`src/rtl/step_pacer_pkg.sv`:
```
// step_pacer shared types.
// State encoding and datapath width for the step pacer.
package step_pacer_pkg;

  localparam int PACER_PERIOD_W = 32;

  typedef enum logic [1:0] {
    STOPPED = 2'd0,
    RUNNING = 2'd1,
    DRAIN   = 2'd2
  } pacer_state_t;

endpackage

```
`src/rtl/step_pacer_if.sv`:
```
// Step token handshake between pacer and step engine.
// The pacer is master; the step engine is slave.
interface step_pacer_if;
  import step_pacer_pkg::*;

  logic                      step_valid_out;
  logic                      step_ready_in;
  logic [PACER_PERIOD_W-1:0] step_index_out;

  modport master (
    output step_valid_out,
    output step_index_out,
    input  step_ready_in
  );

  modport slave (
    input  step_valid_out,
    input  step_index_out,
    output step_ready_in
  );

endinterface

```
`src/rtl/step_pacer_counter.sv`:
```
// Saturating up/down counter with full flag and drop pulse.
// Holds the pending-token count for the pacer.
module sat_updown_counter #(
  parameter int W = 4
) (
  input  logic         clk_in,
  input  logic         rst_in,
  input  logic         inc_in,
  input  logic         dec_in,
  output logic [W-1:0] count_out,
  output logic [W-1:0] count_nxt_out,
  output logic         full_out,
  output logic         drop_out
);

  logic [W-1:0] count_q;

  always_comb begin
    full_out      = &count_q;
    drop_out      = 1'b0;
    count_nxt_out = count_q;
    if (inc_in && !dec_in) begin
      if (full_out)
        drop_out = 1'b1;
      else
        count_nxt_out = count_q + 1'b1;
    end else if (dec_in && !inc_in && count_q != '0) begin
      count_nxt_out = count_q - 1'b1;
    end
  end

  always_ff @(posedge clk_in) begin
    if (rst_in)
      count_q <= '0;
    else
      count_q <= count_nxt_out;
  end

  assign count_out = count_q;

endmodule

```
`src/rtl/step_pacer.sv`:
```
// Step pacer: period ticks -> buffered step tokens.
// Run/stop/drain FSM gates token generation.
module step_pacer
  import step_pacer_pkg::*;
#(
  parameter int PENDING_W = 4,
  parameter int OVF_W     = 16
) (
  input  logic                      clk_in,
  input  logic                      rst_in,
  input  logic [PACER_PERIOD_W-1:0] count_in,
  input  logic [PACER_PERIOD_W-1:0] period_in,
  input  logic                      run_in,
  input  logic                      stop_in,
  input  logic                      step_in,
  step_pacer_if.master              step_if,
  output logic [PENDING_W-1:0]      pending_out,
  output logic [OVF_W-1:0]          overrun_count_out,
  output logic [1:0]                state_out
);

  pacer_state_t state_q, state_d;

  logic                      tick_q;
  logic                      add;
  logic                      accept;
  logic                      drop;
  logic                      full;
  logic [PENDING_W-1:0]      pending;
  logic [PENDING_W-1:0]      pending_nxt;
  logic [PACER_PERIOD_W-1:0] index_q;
  logic [OVF_W-1:0]          ovf_q;

  // period 0 wraps to a match at all-ones
  always_ff @(posedge clk_in) begin
    if (rst_in)
      tick_q <= 1'b0;
    else
      tick_q <= (count_in == period_in - 32'd1);
  end

  assign add = (state_q == RUNNING && tick_q) ||
               (state_q == STOPPED && step_in &&
                pending == '0);

  assign accept = step_if.step_valid_out &&
                  step_if.step_ready_in;

  sat_updown_counter #(
    .W (PENDING_W)
  ) u_pending (
    .clk_in        (clk_in),
    .rst_in        (rst_in),
    .inc_in        (add),
    .dec_in        (accept),
    .count_out     (pending),
    .count_nxt_out (pending_nxt),
    .full_out      (full),
    .drop_out      (drop)
  );

  always_ff @(posedge clk_in) begin
    if (rst_in) begin
      index_q <= '0;
      ovf_q   <= '0;
    end else begin
      if (accept)
        index_q <= index_q + 32'd1;
      if (drop && !(&ovf_q))
        ovf_q <= ovf_q + 1'b1;
    end
  end

  always_comb begin
    state_d = state_q;
    unique case (state_q)
      STOPPED: if (run_in && !stop_in) state_d = RUNNING;
      RUNNING: if (stop_in)
                 state_d = (pending_nxt != '0) ? DRAIN : STOPPED;
      DRAIN: begin
        if (run_in && !stop_in)
          state_d = RUNNING;
        else if (pending_nxt == '0)
          state_d = STOPPED;
      end
      default: state_d = STOPPED;
    endcase
  end

  always_ff @(posedge clk_in) begin
    if (rst_in)
      state_q <= STOPPED;
    else
      state_q <= state_d;
  end

  assign step_if.step_valid_out = (pending != '0);
  assign step_if.step_index_out = index_q;
  assign pending_out            = pending;
  assign overrun_count_out      = ovf_q;
  assign state_out              = state_q;

endmodule
```
`src/flat_wrapper.sv`:
```
// flat-port wrapper written by rule: the top's interface ports become plain ports
module step_pacer_flat import step_pacer_pkg::*;
#(
  parameter int PENDING_W = 4,
  parameter int OVF_W     = 16
)
  (clk_in, rst_in, count_in, period_in, run_in, stop_in, step_in, pending_out, overrun_count_out, state_out, step_if_step_valid_out, step_if_step_index_out, step_if_step_ready_in);
  step_pacer_if step_if_i ();
  input  logic clk_in;
  input  logic rst_in;
  input  logic [PACER_PERIOD_W-1:0] count_in;
  input  logic [PACER_PERIOD_W-1:0] period_in;
  input  logic run_in;
  input  logic stop_in;
  input  logic step_in;
  output logic [PENDING_W-1:0] pending_out;
  output logic [OVF_W-1:0] overrun_count_out;
  output logic [1:0] state_out;
  output wire logic [$bits(step_if_i.step_valid_out)-1:0] step_if_step_valid_out;
  output wire logic [$bits(step_if_i.step_index_out)-1:0] step_if_step_index_out;
  input wire logic [$bits(step_if_i.step_ready_in)-1:0] step_if_step_ready_in;
  assign step_if_step_valid_out = step_if_i.step_valid_out;
  assign step_if_step_index_out = step_if_i.step_index_out;
  assign step_if_i.step_ready_in = step_if_step_ready_in;
  step_pacer #(.PENDING_W(PENDING_W), .OVF_W(OVF_W)) u_core (.clk_in(clk_in), .rst_in(rst_in), .count_in(count_in), .period_in(period_in), .run_in(run_in), .stop_in(stop_in), .step_in(step_in), .step_if(step_if_i), .pending_out(pending_out), .overrun_count_out(overrun_count_out), .state_out(state_out));
endmodule
```
`config.mk`:
```
export PLATFORM = ihp-sg13g2
export DESIGN_NAME = step_pacer_flat
export DESIGN_NICKNAME = d
export VERILOG_FILES = /design/src/rtl/step_pacer_pkg.sv /design/src/rtl/step_pacer_if.sv /design/src/rtl/step_pacer_counter.sv /design/src/rtl/step_pacer.sv /design/src/flat_wrapper.sv
export SDC_FILE = /design/constraint.sdc
export NUM_CORES = 1
export LEC_CHECK = 0
export BUFFER_PORTS_ARGS = -buffer_cell sg13g2_buf_2
export CAP_MARGIN = 20
export CORE_MARGIN = 20
export CORE_UTILIZATION = 49
export CTS_CLUSTER_DIAMETER = 120
export DETAILED_ROUTE_END_ITERATION = 8
export PLACE_DENSITY = 0.81
export SLEW_MARGIN = 40
export SYNTH_ARGS = -nofsm -noshare
export SYNTH_HDL_FRONTEND = slang
export SYNTH_SLANG_ARGS = --single-unit
```
`constraint.sdc`:
```
create_clock -name clk_in -period 2.26 [get_ports clk_in]
set_input_delay 0.452 -clock clk_in [delete_from_list [all_inputs] [get_ports clk_in]]
set_output_delay 0.452 -clock clk_in [all_outputs]
set_load 0.01 [all_outputs]
```
After elaboration in Yosys (flattened, before gate mapping). Cells that the tools add are included.

RAM bits: 0. Register bits after elaboration: 55. Latch bits: 0. Memory bits (read-only): 0. Memories: 0. Logic and storage cells: 49.

Equal/unequal tests: 6. Add/sub/neg operators: 5. Mux-type cells: 11. Reduce and logical (&&, ||, !) cells: 22. Multiply operators: 0. Order comparisons: 0. Bitwise logic cells: 0. Shift operators: 0. Div/mod/pow operators: 0.

Operator list (count): $add A32 B1 Y32 const B (1); $eq A32 B32 Y1 (1); $sub A32 B1 Y32 const B (1); $add A16 B1 Y16 const B (1); $reduce_and A16 Y1 (1); $mux W4 (3); $mux W2 (5); $logic_and A1 B1 Y1 (9); $logic_not A4 Y1 (2); $reduce_bool A4 Y1 (2); $pmux W2 S3 (1); $add A4 B1 Y4 const B (1); $logic_not A1 Y1 (4); $ne A2 B2 Y1 const B (2); $reduce_and A4 Y1 (1); $sub A4 B1 Y4 const B (1); $ne A3 B1 Y1 const B (1); $reduce_and A3 Y1 (1); $eq A2 B1 Y1 const B (1); $eq A2 B2 Y1 const B (1); $logic_not A2 Y1 (1); $mux W1 (2); $logic_or A1 B1 Y1 (1).

Depth between registers and ports, before layout. Gate-level depths: netlist (run 1).

Depth after elaboration: 13. Depth in mapped cells: 11. Gate-level depth less buffers: 7.

Modules after synthesis. From an unflattened synthesis (run 1), not the netlist that was laid out.

Cells, all modules: 478. Area total of the unflattened synthesis: 7018.0 µm².

By module, submodules not included: step_pacer (instances 1, area each 6386.6 µm², cells an instance 431, sequential area each 2498.4 µm²); sat_updown_counter (instances 1, area each 631.4 µm², cells an instance 47, sequential area each 196.0 µm²).

Worst setup path after synthesis (run 1). OpenSTA, ideal clock, no wires.

Path kind: reg-to-reg. From: register u_core.u_pending.count_q[1], in the netlist u_core.u_pending.count_out[1]. To: register u_core.index_q[31], in the netlist u_core.step_if.step_index_out[31]. Stages on the path, launching flop included: 11. Library setup time: 122 ps. Data required time: 2138 ps. Period minus slack after synthesis: 1722 ps. Arrival: 1600 ps. Slack: 538 ps. Path through: dfrbpq_1 -> buf_16 -> or4_1 -> buf_8 -> and4_1 -> buf_8 -> nand4_1 -> nor3_2 -> nand4_1 -> nor2_2 -> mux2_1.

Cells in the longest elaborated chain, start to end: 2.

RTL lines: start, declared (RTL line step_pacer_counter.sv:16) `logic [W-1:0] count_q;`; start signal, assigned (RTL line step_pacer_counter.sv:36) `count_q <= count_nxt_out;`; $reduce_bool A4 Y1 (RTL line step_pacer.sv:97) `assign step_if.step_valid_out = (pending != '0);`; via step_if_step_valid_out (RTL line flat_wrapper.sv:19) `output wire logic [$bits(step_if_i.step_valid_out)-1:0] step_if_step_valid_out;`; $logic_and A1 B1 Y1 (RTL line step_pacer.sv:46) `assign accept = step_if.step_valid_out &&`; end signal, assigned (RTL line step_pacer.sv:68) `index_q <= index_q + 32'd1;`; end, declared (RTL line step_pacer.sv:31) `logic [PACER_PERIOD_W-1:0] index_q;`.

The timed path passes the listed nets, and every way through them passes these cells. A chain may end at the register's enable or synchronous reset.

Final worst setup path (run 1).
From: register u_core.u_pending.count_q[1], in the netlist u_core.u_pending.count_out[1]. To: register u_core.index_q[27], in the netlist u_core.step_if.step_index_out[27].

Cells in the longest elaborated chain, start to end: 2.

RTL lines (RTL line): $reduce_bool A4 Y1 (step_pacer.sv:97); $logic_and A1 B1 Y1 (step_pacer.sv:46).

Every way passes these cells.

==> impl_metrics.tcl, run 1 <==
set metrics [dict create \
    status "finished, final reports clean" \
    max_cap_violations 0 \
    htreeDepth 3 \
    drive_above_1_share 0.2132 \
    skew_ps 4.152 \
    syn-cell-area_mm2 0.007073 \
    wl_um 14700 \
    post_cts_resized 0 \
    setup_viol 0 \
    grt_pass1_wl_um 23150 \
    first_global_vias 3653 \
    max_slew.worst_pin.slew_ps 349.2 \
    drt_first_pass_iters 4 \
    postCtsSetupBuffers 0 \
    detail_route.vias_per_cell 5.607 \
    fillers 791 \
    hpwl_um 12360 \
    antenna_found_initial 0 \
    fin_tns_setup_ps 0 \
    min_period_over_period 0.8357 \
    cts_tree "built" \
    clock-root-buffer "buf_4" \
    vias 3656 \
    clk_path_buf_depth 2 \
    endpoint_kind "flip-flop" \
    mostFrequentLayoutCells "buf_2, nor2_1, dfrbpq_1, tiehi, xnor2_1" \
    num-nets-final 723 \
    insertion_delay_ps 230 \
    avgSynthCellArea_um2 14.98 \
    start_kind "flip-flop" \
    syn-instance-count 472 \
    io_pins 125 \
    fp.dieH_um 160.1 \
    synth_ff_type "dfrbpq_1" \
    ys_ff_latch 55 \
    seq_area_frac_synth 0.3810 \
    initial_core_util 0.5050 \
    final_common_cell "buf_2" \
    fin_area_mm2 0.008562 \
    io_buffer_count 124 \
    critPathKind "flip-flop to flip-flop" \
    antenna_cells 0 \
    drv_fanout 0 \
    finalWorstPathRequiredPeriod_ps 1889 \
    cts_buffers 9 \
    drt-initial-drc-count 188 \
    yosysUniqueCellTypes 32 \
    max_freq_mhz 529.5 \
    wl_per_cell_um 22.54 \
    rsz0062_at_grt "no" \
    required_ps 2380 \
    hold_path.class "flip-flop to flip-flop" \
    ir_drop_mv 4.294 \
    path_max_fanout 8 \
    overflow 0 \
    fp-row-count 31 \
    cp.arrival_ps 2010 \
    clk_pin_slew_ps 50 \
    dieWidth_um 160.1 \
    gp_congestion 0.6086 \
    place_area_mm2 0.008426 \
    ys_warn_count 1 \
    clock-sinks 55 \
    hold_violations 0 \
    power_density_mw_per_mm2 229.0 \
    slew_viol_final 0 \
    grt_start_max_net_pins 9 \
    coreArea_mm2 0.01401 \
    taps 0 \
    syn2layout_area_growth_pct 21.06 \
    drcViolationCount 0 \
    hold_buffers 0 \
    antenna_left 0 \
    relSlewSlack 0.8607 \
    grt_util_all_layers 0.07742 \
    p_leak_uw 0.3697 \
    die-area_mm2 0.02564 \
]
[area by class of cell]
class	instances	area, um^2	area share
sequential	55	2694	0.3147
clock buffer	9	130.6	0.01526
tie	55	399.2	0.04662
clock inverter	1	5.443	0.0006357
inverter	21	114.3	0.01335
timing repair buffer	138	1227	0.1433
multi-input combinational	373	3992	0.4662
[path summary, 6_finish.rpt]
check        cells after the start                     startpoint                                end  slack (ps)
max                              9  u_core.u_pending.count_out[1]  u_core.step_if.step_index_out[27]         370
min                              2   u_core.overrun_count_out[15]       u_core.overrun_count_out[15]         330
max reg2reg                      9  u_core.u_pending.count_out[1]  u_core.step_if.step_index_out[27]         370
min reg2reg                      2   u_core.overrun_count_out[15]       u_core.overrun_count_out[15]         330
[worst max-delay path: stages, from the launching register on]
cell and delay [ps]:
dfrbpq_1 280, or4_1 230, and4_1 290, and4_1 230, nand4_1 140, buf_1 140, buf_1 130, nor4_1 160
xnor2_1 130, nor2_1 50
[report_power, final]
part	total [uW]	internal, uW	switching, uW
combinational	262	125	137
sequential	1350	1330	15.5
clock	351	148	203
total	1960	1600	356
[sequential cells by signal, indices dropped and copies added (netlist names)]
register                       flops
u_core.step_if.step_index_out     32
u_core.overrun_count_out          16
u_core.u_pending.count_out         4
u_core.state_out                   2
u_core.tick_q                      1
[logic make-up after synthesis]
logic type | after synthesis | synth area share
and+or+nand+nor | 256 | 0.3366
xor gates and xnor gates | 72 | 0.1478
DFF | 55 | 0.3810
buffers and inverters | 43 | 0.05362
AOI/OAI and AO/OA | 30 | 0.04155
muxes | 15 | 0.03848
other | 1 | 0.001026
[per-stage QoR]
| step | hold slack, ps | utilization | power, uW | setup slack (ps) | cells |
|---|---|---|---|---|---|
| global route | 330.4 | 0.6113 | 2031 | 187.6 | 652 |
| finish | 328.4 | 0.6113 | 1961 | 371.3 | 652 |
| global placement | 306.5 | 0.6016 | 1617 | 290.1 | 642 |
| floorplan | 318.5 | - | 1563 | 538.3 | 526 |
| detailed placement | 319.8 | 0.6016 | 1626 | 251.0 | 642 |
| CTS | 334.8 | 0.6113 | 1975 | 378.2 | 652 |
[synthesized netlist by cell type, types with 5 or more instances]
library cell  number  area (um^2)
nand2b_1          16        145.2
nor2b_1           15        136.1
and2_1             9        81.65
nor3_1            32        290.3
nand2_1           23        166.9
nand4_1           22        239.5
nand3b_1           7        88.91
a21o_1             5        63.50
buf_1             16        116.1
xnor2_1           40        580.6
nor4_1            13        141.5
mux2_1            15        272.2
inv_1             21        114.3
or4_1              5        72.58
dfrbpq_1          55         2694
nor2_1            67        486.3
a21oi_1           16        145.2
nand3_1           25        226.8
and4_1             7        101.6
xor2_1            32        464.5
o21ai_1            7        63.50
[routing by layer]
metal,wire (um),global-route usage
Metal2,8068,0.2073
Metal3,6107,0.1132
Metal4,521,0.0007058
Metal5,0,0
Note: power is estimated with default switching activity, not from simulation.
==> run 2, diff against run 1 <==
clock period = 1.8 ns   (was 2.26 ns; I/O delays follow)
==> run 2 against run 1 <==
Compared with the run above:
- first-iteration DRC count increased by 2.1%
- via count decreased by 1.1%
- sequential power increased by 25%
- design area increased by 1.2%
- critical path depth decreased by 1
- critical endpoint is now u_core.step_if.step_index_out[29]
- global-route usage increased by 0.065 points
- highest routed layer unchanged
==> impl_metrics.tcl, run 2 (synthesis results as in run 1) <==
set metrics [dict create \
    status "finished, final reports clean" \
    syn2layout_area_growth_pct 22.50 \
    cts_buffers 9 \
    drive_above_1_share 0.2087 \
    multi_input_area_mm2 0.003992 \
    slew_viol_final 0 \
    io_pins 125 \
    fp-row-count 31 \
    drt-initial-drc-count 192 \
    start_kind "flip-flop" \
    setup.worst_path.end "u_core.step_if.step_index_out[29]" \
    finalWorstPathRequiredPeriod_ps 1624 \
    path_max_fanout 8 \
    min_period_over_period 0.9023 \
    cts_tree "built" \
    grt_util_all_layers 0.07807 \
    clk_pin_slew_ps 50 \
    required_ps 1910 \
    p_leak_uw 0.3634 \
    drcViolationCount 0 \
    power_density_mw_per_mm2 284.1 \
    htreeDepth 3 \
    fillers 789 \
    r2r-end "u_core.step_if.step_index_out[29]" \
    clk_path_buf_depth 2 \
    gp_congestion 0.5941 \
    endpoint_kind "flip-flop" \
    setup.worst_path.start "u_core.u_pending.count_out[1]" \
    hold_buffers 0 \
    detail_route.vias_per_cell 5.426 \
    fp.dieH_um 160.1 \
    wl_um 14790 \
    max_slew.worst_pin.slew_ps 321.2 \
    dieWidth_um 160.1 \
    hold_path.class "primary input to flip-flop" \
    cp.arrival_ps 1740 \
    antenna_cells 0 \
    hold-path-cell-count 2 \
    hpwl_um 12580 \
    relSlewSlack 0.8719 \
    die-area_mm2 0.02564 \
    clock-root-buffer "buf_4" \
    wl_per_cell_um 22.21 \
    whs_ps 266.3 \
    grt_pass1_wl_um 23410 \
    antenna_found_initial 0 \
    fin_tns_setup_ps 0 \
    final_common_cell "buf_2" \
    grt_start_max_net_pins 9 \
    largest_reg_flops 32 \
    ir_drop_mv 5.696 \
    worstReg2RegStart "u_core.u_pending.count_out[1]" \
    drt_first_pass_iters 4 \
    reg2reg_slack_ps 180 \
    final_cells 666 \
    insertion_delay_ps 230 \
    fin_ws_ps 175.8 \
    seqCellArea_mm2 0.002694 \
    critPathKind "flip-flop to flip-flop" \
    vias 3614 \
    antenna_left 0 \
    setup_viol 0 \
    reg2reg_depth 8 \
    max_cap_violations 0 \
    post_cts_resized 0 \
    taps 0 \
    clock-sinks 55 \
    max_freq_mhz 615.7 \
    io_buffer_count 124 \
    num-nets-final 737 \
    dp_slack_ps 57.12 \
    skew_ps 7.162 \
    hold_violations 0 \
    dp_cells 656 \
    postCtsSetupBuffers 0 \
    mostFrequentLayoutCells "buf_2, nor2_1, dfrbpq_1, tiehi, xnor2_1" \
    initial_core_util 0.5050 \
    coreArea_mm2 0.01401 \
    first_global_vias 3669 \
    rsz0062_at_grt "no" \
    overflow 0 \
    drv_fanout 0 \
]
[run 2: cell types whose count changed in the layout (fill, tap and decap cells not counted), sizes merged]
cell  change
buf      +14
[run 2: worst max-delay path: stages, from the launching register on]
cell	delay (ps)
dfrbpq_1	270
or4_1	150
and4_1	220
nand4_1	210
nor3_2	190
buf_1	150
nand4_1	140
xor2_1	120
nor2_1	60
[run 2: how the worst min path moves through the flow]
stage | startpoint | end | slack (ps)
floorplan | u_core.overrun_count_out[15] | u_core.overrun_count_out[15] | 320
global placement | u_core.overrun_count_out[15] | u_core.overrun_count_out[15] | 310
detailed placement | u_core.overrun_count_out[15] | u_core.overrun_count_out[15] | 320
CTS | stop_in | u_core.state_out[0] | 250
global route | stop_in | u_core.state_out[0] | 240
finish | stop_in | u_core.state_out[0] | 270
[run 2: final cells by class]
| class | instances | area share |
|---|---|---|
| clock buffers | 9 | 0.01508 |
| tie cells | 55 | 0.04607 |
| inverters | 21 | 0.01319 |
| flip-flops and latches | 55 | 0.3110 |
| repair buffers | 152 | 0.1533 |
| multi-input cells | 373 | 0.4607 |
| clock inverters | 1 | 0.0006283 |
[run 2: layer usage]
metal / vias to the layer above / wire (um) / global-route usage
Metal1: 1985 / - / -
Metal2: 1539 / 8271 / 0.2139
Metal3: 90 / 6080 / 0.1110
Metal4: 0 / 436 / 0
Metal5: - / 0 / 0
[run 2: power by group]
group / internal, uW / total (uW) / switching [uW]
clock: 186 / 433 / 247
sequential: 1670 / 1690 / 15.3
combinational: 162 / 341 / 179
total: 2020 / 2460 / 441
[run 2: metrics by stage]
stage          instance area [um^2]    util  power [uW]
2_1_floorplan                  7464       -        1962
3_3_place_gp                   8528  0.6089        2039
3_5_place_dp                   8528  0.6089        2050
4_1_cts                        8664  0.6186        2480
5_1_grt                        8664  0.6186        2560
6_report                       8664  0.6186        2461
==> run 3, diff against run 2 <==
GPL_ROUTABILITY_DRIVEN = 1   (was unset)
RECOVER_POWER = 25   (was unset)
SKIP_LAST_GASP = 1   (was unset)
==> run 3 against run 2 <==
Compared with the run above:
- clock power about the same
- critical path depth unchanged
- routed wire length decreased by 0.30%
- fmax decreased by 0.31%
- sequential share of layout area increased by 0.17 points
- sequential power about the same
- non-clock buffer count unchanged
- highest routed layer unchanged
- worst hold slack improved by 0.60 ps
- power about the same
- clock-buffer cell count unchanged
- largest cell class unchanged
- design area decreased by 0.54%
==> impl_metrics.tcl, run 3 (synthesis results as in run 1) <==
set metrics [dict create \
    gp_congestion 0.5941 \
    max_slew.worst_pin.slew_ps 319.0 \
    taps 0 \
    initial_core_util 0.5050 \
    multi_input_area_mm2 0.003992 \
    fp-row-count 31 \
    hpwl_um 12580 \
    status "finished, final reports clean" \
    wl_per_cell_um 22.14 \
    cp.arrival_ps 1740 \
    drt-initial-drc-count 169 \
    antenna_left 0 \
    rsz0062_at_grt "no" \
    whs_ps 266.9 \
    postCtsSetupBuffers 0 \
    clock-root-buffer "buf_4" \
    hold_path.class "primary input to flip-flop" \
    max_freq_mhz 613.8 \
    syn2layout_area_growth_pct 21.83 \
    clk_pin_slew_ps 50 \
    clock-sinks 55 \
    post_cts_resized 0 \
    drt_first_pass_iters 4 \
    finalWorstPathRequiredPeriod_ps 1629 \
    grt_util_all_layers 0.07807 \
    cts_tree "built" \
    relSlewSlack 0.8728 \
    io_pins 125 \
    die-area_mm2 0.02564 \
    required_ps 1910 \
    io_buffer_count 124 \
    drcViolationCount 0 \
    metal3_length_um 6043 \
    cts_buffers 9 \
    insertion_delay_ps 230 \
    antenna_cells 0 \
    critPathKind "flip-flop to flip-flop" \
    max_cap_violations 0 \
    drv_fanout 0 \
    num-nets-final 737 \
    endpoint_kind "flip-flop" \
    setup_viol 0 \
    overflow 0 \
    fin_tns_setup_ps 0 \
    vias 3604 \
    htreeDepth 3 \
    slew_viol_final 0 \
    power_density_mw_per_mm2 285.4 \
    mostFrequentLayoutCells "buf_2, nor2_1, dfrbpq_1, tiehi, buf_1" \
    start_kind "flip-flop" \
    seqCellArea_mm2 0.002694 \
    ir_drop_mv 4.873 \
    path_max_fanout 8 \
    hold_violations 0 \
    detail_route.vias_per_cell 5.411 \
    antenna_found_initial 0 \
    clk_path_buf_depth 2 \
    largest_reg_flops 32 \
    skew_ps 6.396 \
    metal2Wirelength_um 8306 \
    min_period_over_period 0.9051 \
    coreArea_mm2 0.01401 \
    fp.dieH_um 160.1 \
    dieWidth_um 160.1 \
    hold_buffers 0 \
    fillers 800 \
    first_global_vias 3669 \
    drive_above_1_share 0.1697 \
    final_common_cell "buf_2" \
    wl_metal4_um 394 \
    wl_um 14740 \
    grt_pass1_wl_um 23410 \
    p_leak_uw 0.3635 \
    grt_start_max_net_pins 9 \
]
## run 3: cell count changes in the layout (fill, tap and decap cells not counted)
| cell | before | now |
|---|---|---|
| buf_2 | 124 | 98 |
| buf_1 | 28 | 54 |
## run 3: path summary, 6_finish.rpt
path	from	to	slack, ps	cells after the start
worst max-delay path	u_core.u_pending.count_out[1]	u_core.step_if.step_index_out[29]	170	8
worst min-delay path	stop_in	u_core.state_out[0]	270	2
worst max register to register	u_core.u_pending.count_out[1]	u_core.step_if.step_index_out[29]	170	8
worst min register to register	u_core.step_if.step_index_out[22]	u_core.step_if.step_index_out[22]	330	2
## run 3: worst max-delay path, cell delays in order (launching register included)
cell	delay, ps
dfrbpq_1	270
or4_1	150
and4_1	220
nand4_1	220
nor3_2	190
buf_1	150
nand4_1	140
xor2_1	120
nor2_1	60
## run 3: layer usage
| metal | track usage | vias to the layer above | part of all wire |
|---|---|---|---|
| Metal3 | 0.1110 | 81 | 0.41 |
| Metal5 | 0 | - | 0 |
| Metal2 | 0.2139 | 1541 | 0.56 |
| Metal4 | 0 | 0 | 0.027 |
| Metal1 | - | 1982 | - |
## run 3: layout make-up
cell class / instances / share of cell area
timing repair buffer: 152 / 0.1487
clock buffer: 9 / 0.01516
multi-input combinational: 373 / 0.4633
inverter: 21 / 0.01327
sequential: 55 / 0.3127
clock inverter: 1 / 0.0006317
tie: 55 / 0.04633
## run 3: stage by stage
step / util / power [uW] / area [um^2] / worst slack, ps / cells
global placement: 0.6089 / 2039 / 8528 / 52.50 / 656
finish: 0.6152 / 2459 / 8617 / 170.7 / 666
detailed placement: 0.6089 / 2050 / 8528 / 57.12 / 656
floorplan: - / 1962 / 7464 / 78.26 / 526
global route: 0.6152 / 2559 / 8617 / 17.33 / 666
CTS: 0.6186 / 2480 / 8664 / 152.6 / 666
## run 3: report_power, final
group,total (uW),switching (uW),internal [uW]
Combinational,340,179,161
Clock,431,245,186
Sequential,1690,15.1,1670
